**src/rtl/k_syncfifo_param_if.sv**
```systemverilog
// Handshake bundle for k_syncfifo_param: write port, show-ahead read port,
// flush, and occupancy/status outputs.
interface k_syncfifo_param_if #(
    parameter int data_size = 8,
    parameter int addr_size = 4
);
    logic                 flush;
    logic [data_size-1:0] wdata;
    logic                 wput;
    logic                 wrdy;
    logic [data_size-1:0] rdata;
    logic                 rrdy;
    logic                 rget;
    logic [addr_size:0]   count;
    logic                 afull;
    logic                 aempty;
    logic                 wovf;
    logic                 rudf;

    modport master (
        output flush, wdata, wput, rget,
        input  wrdy, rdata, rrdy, count, afull, aempty, wovf, rudf
    );

    modport slave (
        input  flush, wdata, wput, rget,
        output wrdy, rdata, rrdy, count, afull, aempty, wovf, rudf
    );
endinterface

```
**src/rtl/k_syncfifo_param.sv**
```systemverilog
// Single-clock FIFO with show-ahead read, registered occupancy count,
// programmable almost-full/almost-empty and sticky overflow/underflow flags.
module k_syncfifo_param #(
    parameter int data_size  = 8,
    parameter int addr_size  = 4,
    parameter int afull_lvl  = 12,
    parameter int aempty_lvl = 2
) (
    input  logic               clk,
    input  logic               rst,
    k_syncfifo_param_if.slave  bus
);
    localparam int depth = 1 << addr_size;
    localparam logic [addr_size:0] c_afull  = (addr_size+1)'(afull_lvl);
    localparam logic [addr_size:0] c_aempty = (addr_size+1)'(aempty_lvl);

    logic [data_size-1:0] r_mem [depth];
    logic [addr_size:0]   r_wptr;
    logic [addr_size:0]   r_rptr;
    logic [addr_size:0]   r_count;
    logic                 r_wovf;
    logic                 r_rudf;

    logic w_clr;
    logic w_full;
    logic w_empty;
    logic w_wr_en;
    logic w_rd_en;

    // rst and flush both gate off the handshakes so neither a write, a pop
    // nor an error flag can land in a clearing cycle.
    assign w_clr   = rst | bus.flush;
    assign w_full  = (r_wptr[addr_size] != r_rptr[addr_size]) &&
                     (r_wptr[addr_size-1:0] == r_rptr[addr_size-1:0]);
    assign w_empty = (r_wptr == r_rptr);
    assign w_wr_en = bus.wput & ~w_full  & ~w_clr;
    assign w_rd_en = bus.rget & ~w_empty & ~w_clr;

    always_ff @(posedge clk) begin
        if (w_wr_en) begin
            r_mem[r_wptr[addr_size-1:0]] <= bus.wdata;
        end
    end

    always_ff @(posedge clk) begin
        if (w_clr) begin
            r_wptr <= '0;
            r_rptr <= '0;
        end else begin
            if (w_wr_en) r_wptr <= r_wptr + 1'b1;
            if (w_rd_en) r_rptr <= r_rptr + 1'b1;
        end
    end

    always_ff @(posedge clk) begin
        if (w_clr) begin
            r_count <= '0;
        end else begin
            case ({w_wr_en, w_rd_en})
                2'b10:   r_count <= r_count + 1'b1;
                2'b01:   r_count <= r_count - 1'b1;
                default: r_count <= r_count;
            endcase
        end
    end

    always_ff @(posedge clk) begin
        if (w_clr) begin
            r_wovf <= 1'b0;
            r_rudf <= 1'b0;
        end else begin
            if (bus.wput && w_full)  r_wovf <= 1'b1;
            if (bus.rget && w_empty) r_rudf <= 1'b1;
        end
    end

    assign bus.wrdy   = ~w_full;
    assign bus.rrdy   = ~w_empty;
    assign bus.rdata  = w_empty ? '0 : r_mem[r_rptr[addr_size-1:0]];
    assign bus.count  = r_count;
    assign bus.afull  = (r_count >= c_afull);
    assign bus.aempty = (r_count <= c_aempty);
    assign bus.wovf   = r_wovf;
    assign bus.rudf   = r_rudf;
endmodule

```
**src/flat_wrapper.sv**
```systemverilog
// flat-port wrapper written by rule: the top's interface ports become plain ports
module k_syncfifo_param_flat 
#(
    parameter int data_size  = 8,
    parameter int addr_size  = 4,
    parameter int afull_lvl  = 12,
    parameter int aempty_lvl = 2
)
  (clk, rst, bus_flush, bus_wdata, bus_wput, bus_rget, bus_wrdy, bus_rdata, bus_rrdy, bus_count, bus_afull, bus_aempty, bus_wovf, bus_rudf);
  k_syncfifo_param_if #(.data_size(data_size), .addr_size(addr_size)) bus_i ();
  input  logic clk;
  input  logic rst;
  input wire logic [$bits(bus_i.flush)-1:0] bus_flush;
  input wire logic [$bits(bus_i.wdata)-1:0] bus_wdata;
  input wire logic [$bits(bus_i.wput)-1:0] bus_wput;
  input wire logic [$bits(bus_i.rget)-1:0] bus_rget;
  output wire logic [$bits(bus_i.wrdy)-1:0] bus_wrdy;
  output wire logic [$bits(bus_i.rdata)-1:0] bus_rdata;
  output wire logic [$bits(bus_i.rrdy)-1:0] bus_rrdy;
  output wire logic [$bits(bus_i.count)-1:0] bus_count;
  output wire logic [$bits(bus_i.afull)-1:0] bus_afull;
  output wire logic [$bits(bus_i.aempty)-1:0] bus_aempty;
  output wire logic [$bits(bus_i.wovf)-1:0] bus_wovf;
  output wire logic [$bits(bus_i.rudf)-1:0] bus_rudf;
  assign bus_i.flush = bus_flush;
  assign bus_i.wdata = bus_wdata;
  assign bus_i.wput = bus_wput;
  assign bus_i.rget = bus_rget;
  assign bus_wrdy = bus_i.wrdy;
  assign bus_rdata = bus_i.rdata;
  assign bus_rrdy = bus_i.rrdy;
  assign bus_count = bus_i.count;
  assign bus_afull = bus_i.afull;
  assign bus_aempty = bus_i.aempty;
  assign bus_wovf = bus_i.wovf;
  assign bus_rudf = bus_i.rudf;
  k_syncfifo_param #(.data_size(data_size), .addr_size(addr_size), .afull_lvl(afull_lvl), .aempty_lvl(aempty_lvl)) u_core (.clk(clk), .rst(rst), .bus(bus_i));
endmodule
```
**config.mk**
```make
export PLATFORM = ihp-sg13g2
export DESIGN_NAME = k_syncfifo_param_flat
export DESIGN_NICKNAME = d
export VERILOG_FILES = /design/src/rtl/k_syncfifo_param_if.sv /design/src/rtl/k_syncfifo_param.sv /design/src/flat_wrapper.sv
export SDC_FILE = /design/constraint.sdc
export NUM_CORES = 1
export LEC_CHECK = 0
export BUFFER_PORTS_ARGS = -buffer_cell sg13g2_buf_1
export CORE_UTILIZATION = 40
export CTS_BUF_LIST = sg13g2_buf_4 sg13g2_buf_8
export DETAILED_ROUTE_END_ITERATION = 6
export SYNTH_ARGS = -nofsm -noshare
export SYNTH_HDL_FRONTEND = slang
export SYNTH_SLANG_ARGS = --single-unit
```
**constraint.sdc**
```tcl
create_clock -name clk -period 3.4 [get_ports clk]
set_input_delay 0.17 -clock clk [delete_from_list [all_inputs] [get_ports clk]]
set_output_delay 0.17 -clock clk [all_outputs]
set_load 0.05 [all_outputs]
```
**ihp-sg13g2_excerpts/config.mk**
```make
# Excerpt of ihp-sg13g2/config.mk
# A value set with ?= is a default, which the design's own settings replace.
export DONT_USE_CELLS += \
sg13g2_lgcp_1 \
sg13g2_sighold \
sg13g2_slgcp_1 \
sg13g2_dfrbp_2
export CORE_MARGIN ?= 17.5
export PLACE_DENSITY ?= 0.65
export MIN_ROUTING_LAYER    ?= Metal2
export MAX_ROUTING_LAYER    ?= Metal5
```
**ihp-sg13g2_excerpts/tech.lef**
```lef
# Excerpt of ihp-sg13g2/lef/sg13g2_tech.lef
LAYER Metal2
  TYPE ROUTING ;
  DIRECTION VERTICAL ;
  PITCH 0.48 ;
  WIDTH 0.20 ;
END Metal2
LAYER Metal3
  TYPE ROUTING ;
  DIRECTION HORIZONTAL ;
  PITCH 0.42 ;
  WIDTH 0.20 ;
END Metal3
LAYER Metal4
  TYPE ROUTING ;
  DIRECTION VERTICAL ;
  PITCH 0.48 ;
  WIDTH 0.20 ;
END Metal4
LAYER Metal5
  TYPE ROUTING ;
  DIRECTION HORIZONTAL ;
  PITCH 0.42 ;
  WIDTH 0.20 ;
END Metal5
# Excerpt of ihp-sg13g2/lef/sg13g2_stdcell.lef
SITE CoreSite
  CLASS CORE ;
  SIZE 0.48 BY 3.78 ;
END CoreSite
```
**ihp-sg13g2_excerpts/setRC.tcl**
```tcl
# Excerpt of ihp-sg13g2/setRC.tcl
# kohm/um and pF/um, for estimates until the routed wires are extracted.
set_layer_rc -layer Metal2 -resistance 2.53519E-03 -capacitance 1.69121E-04
set_layer_rc -layer Metal3 -resistance 1.54329E-03 -capacitance 1.82832E-04
set_layer_rc -layer Metal4 -resistance 6.31424E-04 -capacitance 1.66454E-04
set_layer_rc -layer Metal5 -resistance 6.84051E-04 -capacitance 8.57431E-05
set_wire_rc -signal -resistance 2.07259E-03 -capacitance 1.73072E-04
set_wire_rc -clock -resistance 2.48603E-03 -capacitance 1.44812E-04
```
**ihp-sg13g2_excerpts/cells.lib**
```liberty
/* Excerpt of the cell library that the flow read, with its values unchanged. Cells: for some kinds
   of gate, the type with the most instances after synthesis (run 1). Some cells of the worst setup
   path after synthesis (run 1) are included. Some of that path's arcs have their delay table, with
   only the index points near the path's slews and loads. Further tables are examples, with their
   first few index points only. Other cells, attributes and tables are omitted. */
/* ihp-sg13g2/lib/sg13g2_stdcell_typ_1p20V_25C.lib */
library (sg13g2_stdcell_typ_1p20V_25C) {
  delay_model : table_lookup;
  capacitive_load_unit (1,pf);
  leakage_power_unit : "1pW";
  time_unit : "1ns";
  voltage_unit : "1V";
  input_threshold_pct_fall : 50;
  input_threshold_pct_rise : 50;
  nom_temperature : 25;
  nom_voltage : 1.2;
  output_threshold_pct_fall : 50;
  output_threshold_pct_rise : 50;
  slew_lower_threshold_pct_fall : 20;
  slew_lower_threshold_pct_rise : 20;
  slew_upper_threshold_pct_fall : 80;
  slew_upper_threshold_pct_rise : 80;
  operating_conditions (sg13g2_stdcell_typ_1p20V_25C) {
    process : 1;
    temperature : 25;
    voltage : 1.2;
  }
  lu_table_template (TIMING_DELAY_7x7ds1) {
    variable_1 : input_net_transition;
    variable_2 : total_output_net_capacitance;
  }
  power_lut_template (passive_POWER_7x1ds1) {
    variable_1 : input_transition_time;
  }
  cell (sg13g2_and2_1) {
    area : 9.072;
    pin (X) {
      direction : "output";
      function : "(A*B)";
      timing () {
        related_pin : "B";
        timing_sense : positive_unate;
        timing_type : combinational;
        cell_fall (TIMING_DELAY_7x7ds1) {
          index_1 ("0.0186, 0.0966");
          index_2 ("0.001, 0.0234");
          values ( \
            "0.0614448, 0.117965", \
            "0.0973659, 0.155017" \
          );
        }
      }
    }
    pin (A) {
      direction : "input";
      capacitance : 0.00254256;
    }
    pin (B) {
      direction : "input";
      capacitance : 0.00253612;
    }
  }
  cell (sg13g2_buf_1) {
    area : 7.2576;
    cell_leakage_power : 110.317;
    pin (X) {
      direction : "output";
      function : "A";
      timing () {
        related_pin : "A";
        timing_sense : positive_unate;
        timing_type : combinational;
        cell_fall (TIMING_DELAY_7x7ds1) {
          index_1 ("0.0186, 0.0966, 0.174");
          index_2 ("0.001, 0.0234");
          values ( \
            "0.0526983, 0.107891", \
            "0.0854813, 0.142136", \
            "0.105421, 0.163464" \
          );
        }
      }
    }
    pin (A) {
      direction : "input";
      capacitance : 0.00226339;
    }
  }
  cell (sg13g2_dfrbpq_1) {
    area : 48.9888;
    cell_leakage_power : 510.516;
    pin (Q) {
      direction : "output";
      function : "IQ";
      timing () {
        related_pin : "CLK";
        timing_sense : non_unate;
        timing_type : rising_edge;
        cell_fall (TIMING_DELAY_7x7ds1) {
          index_1 ("0.0186, 0.0966, 0.174");
          index_2 ("0.0234, 0.039, 0.0648");
          values ( \
            "0.209118, 0.243731, 0.300859", \
            "0.246853, 0.281603, 0.338701", \
            "0.272107, 0.306819, 0.363899" \
          );
        }
      }
    }
    pin (CLK) {
      direction : "input";
      capacitance : 0.00276968;
      internal_power () {
        rise_power (passive_POWER_7x1ds1) {
          index_1 ("0.0186, 0.0966, 0.174");
          values ( \
            "0.0110468, 0.0106605, 0.0106869" \
          );
        }
      }
    }
    pin (D) {
      direction : "input";
      capacitance : 0.00141962;
    }
    pin (RESET_B) {
      direction : "input";
      capacitance : 0.00508666;
    }
    ff (IQ,IQN) {
      clear : "RESET_B'";
      clocked_on : "CLK";
      next_state : "D";
    }
  }
  cell (sg13g2_mux2_1) {
    area : 18.144;
    cell_leakage_power : 246.339;
    pin (X) {
      direction : "output";
      function : "(!S*A0)+(S*A1)";
    }
    pin (A0) {
      direction : "input";
      capacitance : 0.00278055;
    }
    pin (A1) {
      direction : "input";
      capacitance : 0.00288461;
    }
    pin (S) {
      direction : "input";
      capacitance : 0.00505031;
    }
  }
  cell (sg13g2_nor4_1) {
    area : 10.8864;
    pin (Y) {
      direction : "output";
      function : "!(A+B+C+D)";
      timing () {
        related_pin : "D";
        timing_sense : negative_unate;
        timing_type : combinational;
        cell_rise (TIMING_DELAY_7x7ds1) {
          index_1 ("0.0186, 0.0966, 0.174");
          index_2 ("0.0234, 0.039, 0.0648");
          values ( \
            "0.340684, 0.524092, 0.827121", \
            "0.36616, 0.550425, 0.854404", \
            "0.393262, 0.577371, 0.881373" \
          );
        }
      }
    }
    pin (A) {
      direction : "input";
      capacitance : 0.00298675;
    }
    pin (B) {
      direction : "input";
      capacitance : 0.003003;
    }
    pin (C) {
      direction : "input";
      capacitance : 0.00297233;
    }
    pin (D) {
      direction : "input";
      capacitance : 0.00283259;
    }
  }
}
```
* After elaboration in Yosys (flattened, before gate mapping)
Memories as Yosys holds them, arrays and structs flattened. A register that Yosys moved wholly into a read port is not among the register bits.
Cells that the tools add are included.
** Storage, ports and cells
- Flip-flop bits (word level) :: 17
- Bits in latches :: 0
- Memory bits (writable) :: 128
- ROM bits :: 0
- Input bits :: 13
- Output and inout port bits :: 19
- Word-level logic and storage cells :: 35
- Memories :: 1
** Memories
- u_core.r_mem :: depth 16, bits a word 8, read ports 1, clocked after memory_dff 1, write ports 1, line k_syncfifo_param.sv:17 : logic [data_size-1:0] r_mem [depth];
** Cells by class
- Add/subtract/negate cells :: 4
- $mul :: 0
- Divide/modulo/power cells :: 0
- Magnitude comparators :: 2
- Equal/unequal tests :: 5
- Shift operators :: 0
- Muxes and demuxes :: 6
- Bitwise operators :: 8
- Reductions and logical operators :: 4
** Operators with widths (number)
- $add A5 B1 Y5 const B :: 3
- $pmux W5 S2 :: 1
- $mux W4 :: 2
- $mux W8 :: 1
- $eq A5 B5 Y1 :: 1
- $ge A5 B4 Y1 const B :: 1
- $le A5 B2 Y1 const B :: 1
- $sub A5 B1 Y5 const B :: 1
- $and A1 B1 Y1 :: 4
- $eq A4 B4 Y1 :: 1
- $logic_and A1 B1 Y1 :: 3
- $not A1 Y1 :: 3
- $eq A2 B1 Y1 const B :: 1
- $eq A2 B2 Y1 const B :: 1
- $mux W1 :: 2
- $reduce_bool A2 Y1 :: 1
- $ne A1 B1 Y1 :: 1
- $or A1 B1 Y1 :: 1

* Logic depth before layout (Yosys ltp)
Gate-level depths: netlist (run 1).
- Depth in word-level cells :: 7
- Depth in mapped cells :: 9
- Depth with buffers taken out :: 7

* Worst setup path before layout (run 1)
OpenSTA, ideal clock, no wires.
- Path type :: reg-to-output
- Start point :: reg u_core.r_count[0] (netlist: u_core.bus.count[0])
- End point :: out bus_aempty
- Arrival time :: 1257 ps
- Data required time :: 3230 ps
- Slack :: 1973 ps
- Stages on the path, launching flop included :: 5
- Path buffers :: 2
- Path through :: dfrbpq_1 -> buf_1 -> and2_1 -> buf_1 -> nor4_1
** Between the ends
- Cells in the longest elaborated chain, start to end :: 1
** Ends and longest elaborated chain
- from (decl) :: line k_syncfifo_param.sv:20 : logic [addr_size:0] r_count;
- from (signal assigned) :: line k_syncfifo_param.sv:60 : 2'b10: r_count <= r_count + 1'b1;
- from (signal assigned) :: line k_syncfifo_param.sv:61 : 2'b01: r_count <= r_count - 1'b1;
- from (signal assigned) :: line k_syncfifo_param.sv:62 : default: r_count <= r_count;
- $le A5 B2 Y1 :: line k_syncfifo_param.sv:82 : assign bus.aempty = (r_count <= c_aempty);
- to (decl) :: line flat_wrapper.sv:22 : output wire logic [$bits(bus_i.aempty)-1:0] bus_aempty;
Every way passes these cells.

* The excerpt's cells in the synthesized netlist (run 1)
** Cells by type
- dfrbpq_1 :: number 149, area 7299.3 um^2
- mux2_1 :: number 131, area 2376.9 um^2
- buf_1 :: number 35, area 254.0 um^2
- and2_1 :: number 11, area 99.8 um^2
- nor4_1 :: number 2, area 21.8 um^2
- other types (27) :: number 174, area 2908.5 um^2
- all cells :: number 502, area 12960.3 um^2

* Slew, load and delay along the worst setup path after synthesis (run 1)
OpenSTA, ideal clock, no wires.
** Start of the path
- Path type :: reg-to-output
- Launch clock arrival :: 0.0000 ns
** Arc by arc
- dfrbpq_1 :: arc CLK->Q, edge in and out rise->fall, input transition 0.0000 ns, fanout 2, output load 0.0522 pF, arc delay 0.2640 ns
- buf_1 :: arc A->X, edge in and out fall->fall, input transition 0.1645 ns, fanout 6, output load 0.0195 pF, arc delay 0.1509 ns
- and2_1 :: arc B->X, edge in and out fall->fall, input transition 0.0709 ns, fanout 1, output load 0.0022 pF, arc delay 0.0887 ns
- buf_1 :: arc A->X, edge in and out fall->fall, input transition 0.0248 ns, fanout 5, output load 0.0143 pF, arc delay 0.0882 ns
- nor4_1 :: arc D->Y, edge in and out fall->rise, input transition 0.0533 ns, fanout 1, output load 0.0500 pF, arc delay 0.6652 ns
** At the end point
- Arrival time :: 1.2569 ns
- Data required time :: 3.2300 ns
- Slack :: 1.9731 ns

==> results of run 1 <==
## per-layer routing
metal	wire, um	vias to the layer above	GRT usage, %	share of wire, %
Metal5	0	-	0	0
Metal4	121	0	0	0.54
Metal3	10300	28	11.2	46
Metal2	11900	1953	15.6	53
Metal1	-	2246	-	-
## sequential cells by signal, indices dropped and copies added, names as in the netlist, named ones only
name and flops:
u_core.bus.wovf 1, u_core.bus.count 5, u_core.r_rptr 5, u_core.r_wptr 5
u_core.r_mem 128, u_core.bus.rudf 1
## critical path, stage by stage (launching register included)
cell and delay, ns:
dfrbpq_1 0.32, buf_1 0.32, buf_1 0.36, mux4_1 0.31, mux4_1 0.19, and2_1 0.08, buf_1 0.18
## cell families (layout without fill, tap and decap cells)
kind of cell,Yosys count,count (layout)
other,1,149
xor gates and xnor gates,18,18
buffers and inverters,58,129
AOI/OAI and AO/OA,16,16
DFF,149,149
muxes,171,171
and+or+nand+nor,89,89
## power by group
part	internal [mW]	total, mW	switching [mW]
combinational	0.0949	0.187	0.0917
clock	1.06	1.62	0.554
sequential	2.44	2.46	0.0194
total	3.60	4.26	0.665
## stage by stage
step / worst slack (ns) / hold WS [ns] / area [um^2] / utilization, %
after floorplan: 1.97 / 0.298 / 14000 / -
after global placement: 1.52 / 0.276 / 14000 / 43.9
after detailed placement: 1.46 / 0.275 / 14000 / 43.9
after CTS: 1.13 / 0.0809 / 15200 / 47.7
after global routing: 1.04 / 0.0883 / 15200 / 47.7
final: 1.16 / 0.109 / 15200 / 47.7
## layout by cell type (no fill, tap or decap), types with 10 or more instances in the layout
master and instances:
a21oi_1 10, and2_1 11, buf_1 65, buf_8 49
dfrbpq_1 149, inv_1 14, mux2_1 131, mux4_1 40
nor2_1 27, tiehi 149, xor2_1 11
## path summary, 6_finish.rpt
kind	startpoint	to	slack (ns)	cells after the start
setup / recovery	flip-flop	bus_rdata[6]	1.16	6
hold / removal	bus_rget	u_core.bus.rudf	0.11	3
setup reg to reg	u_core.r_wptr[2]	u_core.r_mem[9][7]	1.48	7
hold reg to reg	u_core.bus.wovf	u_core.bus.wovf	0.28	2
## area by class of cell
| class | instances | share of cell area (%) |
|---|---|---|
| Sequential cell | 149 | 48.0 |
| Clock buffer | 49 | 7.60 |
| Clock inverter | 11 | 0.394 |
| Inverter | 4 | 0.179 |
| Multi-Input combinational cell | 294 | 33.7 |
| Tie cell | 149 | 7.11 |
| Timing Repair Buffer | 65 | 3.10 |
==> results.yml, run 1 <==
synth:
  yosys_warnings: 1
  ys_ff_latch: 149
  synth_area_mm2: 0.0130
  synth_cell_types: 32
  synth-compound-area-share_pct: 1.15
  syn_inst: 502
  synth_top_area_cell: "dfrbpq_1"
  synthMuxAreaShare_pct: 30.1
  yosysMostFrequentCell: "dfrbpq_1"
  synthTopCellsByCount: "dfrbpq_1, mux2_1, mux4_1"
  yosys.area.top_type_share_pct: 56.3
  synth_comb_area_leader: "multiplexers"
  avgSynthCellArea_um2: 25.8
  synth_seq_area_share_pct: 56.3
  ys.flop_type: "dfrbpq_1"
  synth-simple-area-share_pct: 6.24
  synthXorXnorAreaFrac_pct: 2.02
  yosys-top-cells-area: "dfrbpq_1, mux2_1, mux4_1, buf_1, nor2_1"
finish:
  drive_gt1_share_pct: 7.77
  nets: 725
  fillers: 1792
  seq_area_mm2: 0.00730
  multiInputGateArea_mm2: 0.00512
  final_cells: 721
  synthToLayoutAreaGrowth_pct: 17.4
  diodes: 0
clock_network:
  cts_buffers: 49
  clk_root_buffer_cell: "buf_8"
  post-cts-setup-buffer-count: 0
  clkSinkCount: 149
  clkTransAtPathRegs_ns: 0.03
  worstSkewPairLatency_ns: 0.30
  cts_hold_buffers: 0
  clockBufferDepth: 3
  htree_levels: 5
  tritoncts: "built"
  post_cts_resized: 0
setup_path:
  path_class: "flip-flop to primary output"
  crit_fanout: 7
  crit_path_end_kind: "primary output"
  cp.required_ns: 3.23
  critPathLaunchType: "flip-flop"
  cp_data_arrival_time_ns: 2.07
route:
  firstDrtPassIters: 4
  ant_nets: 0
  vias: 4227
  routed_via_density: 5.86
  drcViolationCount: 0
  routedWlPerCell_um: 31.0
  routed_wl_mm: 22.3
  drt_iter0_markers: 184
power:
  p_leak_nw: 1120
  p_total_mw: 4.26
  power.density_mw_per_mm2: 280
  vdd_drop_max_v: 0.00266
placed_design:
  place.port_buffers: 31
  numPlacedInstances: 661
  place_hpwl_mm: 15.3
  gp_congestion: 0.501
global_route:
  grt_max_degree: 17
  grt_pass1_vias: 4614
  antenna_found_initial: 0
  gr-total-overflow: 0
  grt_pass1_wl_mm: 34.0
  grt_usage_pct: 6.62
floorplanning:
  ios: 32
  chipHeight_um: 215
  dieArea_mm2: 0.0462
  tap-cell-count: 0
  rows: 47
  die_w_um: 215
  start_util_pct: 40.6
  fp.coreArea_mm2: 0.0319
outcome:
  violations: "max-fanout violations"
  outcome: "finished with violations"
hold_path:
  hp-class: "primary input to flip-flop"
timing:
  max_freq_ghz: 0.447
  final-setup-viol-count: 0
  slew_headroom_pct: 67.1
  finalCritPeriodShare_pct: 65.8
  tightest_slew_ns: 0.826
  period_needed_ns: 2.24
  clock_skew_ns: 0.00574
  final.setup.tns_ns: 0
  drv_fanout: 1
  rsz0062_at_grt: "false"
  finalHoldViolations: 0
  slew_violations: 0
job:
  maxCapViolCount: 0
No activity file was read; power rests on OpenSTA's default activity.
==> inputs of run 2 (changes only) <==
Clock period 3.4 ns to 1.9 ns, I/O delays scaled along.
==> results.yml, run 2 (synthesis gave the netlist of run 1 again) <==
route:
  routed_wl_mm: 23.0
  drt_iter0_markers: 176
  ant_nets: 0
  drcViolationCount: 0
  vias: 4373
  routed_via_density: 5.87
  routedWlPerCell_um: 30.8
  firstDrtPassIters: 4
outcome:
  violations: "max-fanout violations"
  outcome: "finished with violations"
timing:
  slew_violations: 0
  max_freq_ghz: 0.564
  final-setup-viol-count: 0
  drv_fanout: 1
  period_needed_ns: 1.77
  finalHoldViolations: 0
  finalCritPeriodShare_pct: 93.3
  rsz0062_at_grt: "false"
  clock_skew_ns: 0.00635
  tightest_slew_ns: 0.692
  slew_headroom_pct: 72.4
  final.setup.tns_ns: 0
clock_network:
  cts_buffers: 49
  clkSinkCount: 149
  clockBufferDepth: 3
  worstSkewPairLatency_ns: 0.30
  clkTransAtPathRegs_ns: 0.03
  clk_root_buffer_cell: "buf_8"
  tritoncts: "built"
  htree_levels: 5
floorplanning:
  ios: 32
  chipHeight_um: 215
  tap-cell-count: 0
  start_util_pct: 40.6
  die_w_um: 215
  fp.coreArea_mm2: 0.0319
  dieArea_mm2: 0.0462
  rows: 47
placed_design:
  place.port_buffers: 31
  gp_congestion: 0.505
  place_hpwl_mm: 15.9
job:
  maxCapViolCount: 0
finish:
  nets: 749
  multiInputGateArea_mm2: 0.00512
  drive_gt1_share_pct: 10.1
  largest_reg_flops: 128
  seq_area_mm2: 0.00730
  fillers: 1756
  diodes: 0
  synthToLayoutAreaGrowth_pct: 20.0
  final_cell_mix: "dfrbpq_1, tiehi, mux2_1"
power:
  p_total_mw: 7.66
  power.density_mw_per_mm2: 492
  vdd_drop_max_v: 0.00492
  p_seq_share_pct: 57.5
  comb_power_share_pct: 4.7
  p_int_mw: 6.46
  swShare_pct: 15.6
  power.switching_mw: 1.20
  p_leak_nw: 1110
  clockPowerShare_pct: 37.8
global_route:
  gr-total-overflow: 0
  grt_pass1_vias: 4791
  grt_usage_pct: 6.85
  grt_pass1_wl_mm: 35.1
  antenna_found_initial: 0
  grt_max_degree: 17
setup_path:
  cp_data_arrival_time_ns: 1.68
  cp_cell_sequence: "xor2_1, nor4_2, buf_2, and2_1, inv_2, buf_2, and2_1, buf_8"
  cp.required_ns: 1.80
  critPathLaunchType: "flip-flop"
  crit_fanout: 8
  path_class: "flip-flop to primary output"
  critPathSlowestCell: "dfrbpq_1"
  max_stage_delay_ns: 0.26
  crit_path_end_kind: "primary output"
hold_path:
  hp-class: "primary input to flip-flop"
[run 2: cell count changes in the layout (fill, tap and decap cells not counted)]
cell	delta
buf_2	+11
buf_8	+7
buf_1	+3
dlygate4sd3_1	+3
inv_1	-1
inv_2	+1
[run 2: through the flow]
| stage | hold WS (ns) | setup WS [ns] | util [%] | instances | cell area (um^2) |
|---|---|---|---|---|---|
| 2_1_floorplan | 0.270 | 0.479 | - | 650 | 14000 |
| 3_3_place_gp | 0.279 | 0.255 | 44.7 | 679 | 14300 |
| 3_5_place_dp | 0.276 | 0.207 | 44.7 | 679 | 14300 |
| 4_1_cts | 0.0242 | 0.0252 | 48.7 | 742 | 15500 |
| 5_1_grt | 0.0186 | 0.00378 | 48.8 | 745 | 15600 |
| 6_report | 0.0382 | 0.127 | 48.8 | 745 | 15600 |
[run 2: power by group through the flow]
stage / Sequential [mW] / Combinational (mW) / Clock, mW
finish: 4.40 / 0.362 / 2.89
global route: 4.40 / 0.396 / 3.07
CTS: 4.40 / 0.356 / 2.93
detailed placement: 4.43 / 0.350 / 0
global placement: 4.43 / 0.344 / 0
floorplan: 4.42 / 0.274 / 0
[run 2: final cells by class]
| class | instances | share of cell area [%] |
|---|---|---|
| Clock buffer | 49 | 7.43 |
| Clock inverter | 11 | 0.385 |
| Inverter | 4 | 0.187 |
| Multi-Input combinational cell | 294 | 32.9 |
| Sequential cell | 149 | 46.9 |
| Tie cell | 149 | 6.95 |
| Timing Repair Buffer | 89 | 5.19 |
[run 2: metal layers]
metal   vias up  GRT usage [%]  part of all wire, %  routed length (um)
Metal1     2295              -                    -                   -
Metal2     1982           16.3                   53               12100
Metal3       96           11.5                   46               10500
Metal4        0              0                  1.8                 421
Metal5        -              0                    0                   0
[run 2: path summary, 6_finish.rpt]
kind / from / slack (ns) / end / cells past startpoint
max: u_core.r_wptr[0] / 0.13 / bus_rdata[7] / 8
min: bus_wdata[0] / 0.04 / u_core.r_mem[7][0] / 2
max reg2reg: u_core.r_wptr[0] / 0.16 / u_core.r_mem[0][6] / 6
min reg2reg: u_core.bus.rudf / 0.28 / u_core.bus.rudf / 2
[run 2: worst max-delay path, delay by kind of cell (launching register included)]
| family | cells | cell delay (ns) |
|---|---|---|
| buffers and inverters | 4 | 0.52 |
| AND/OR/NAND/NOR | 3 | 0.45 |
| flip-flops | 1 | 0.26 |
| XOR/XNOR | 1 | 0.13 |
[run 2: timing repair]
action,CTS,global route
setup buffers,0,3
endpoints found under the setup margin,3,5
hold buffers,3,0
hold endpoints to repair,3,0
cloned,0,0
resized for setup,1,2
pin swaps,0,1
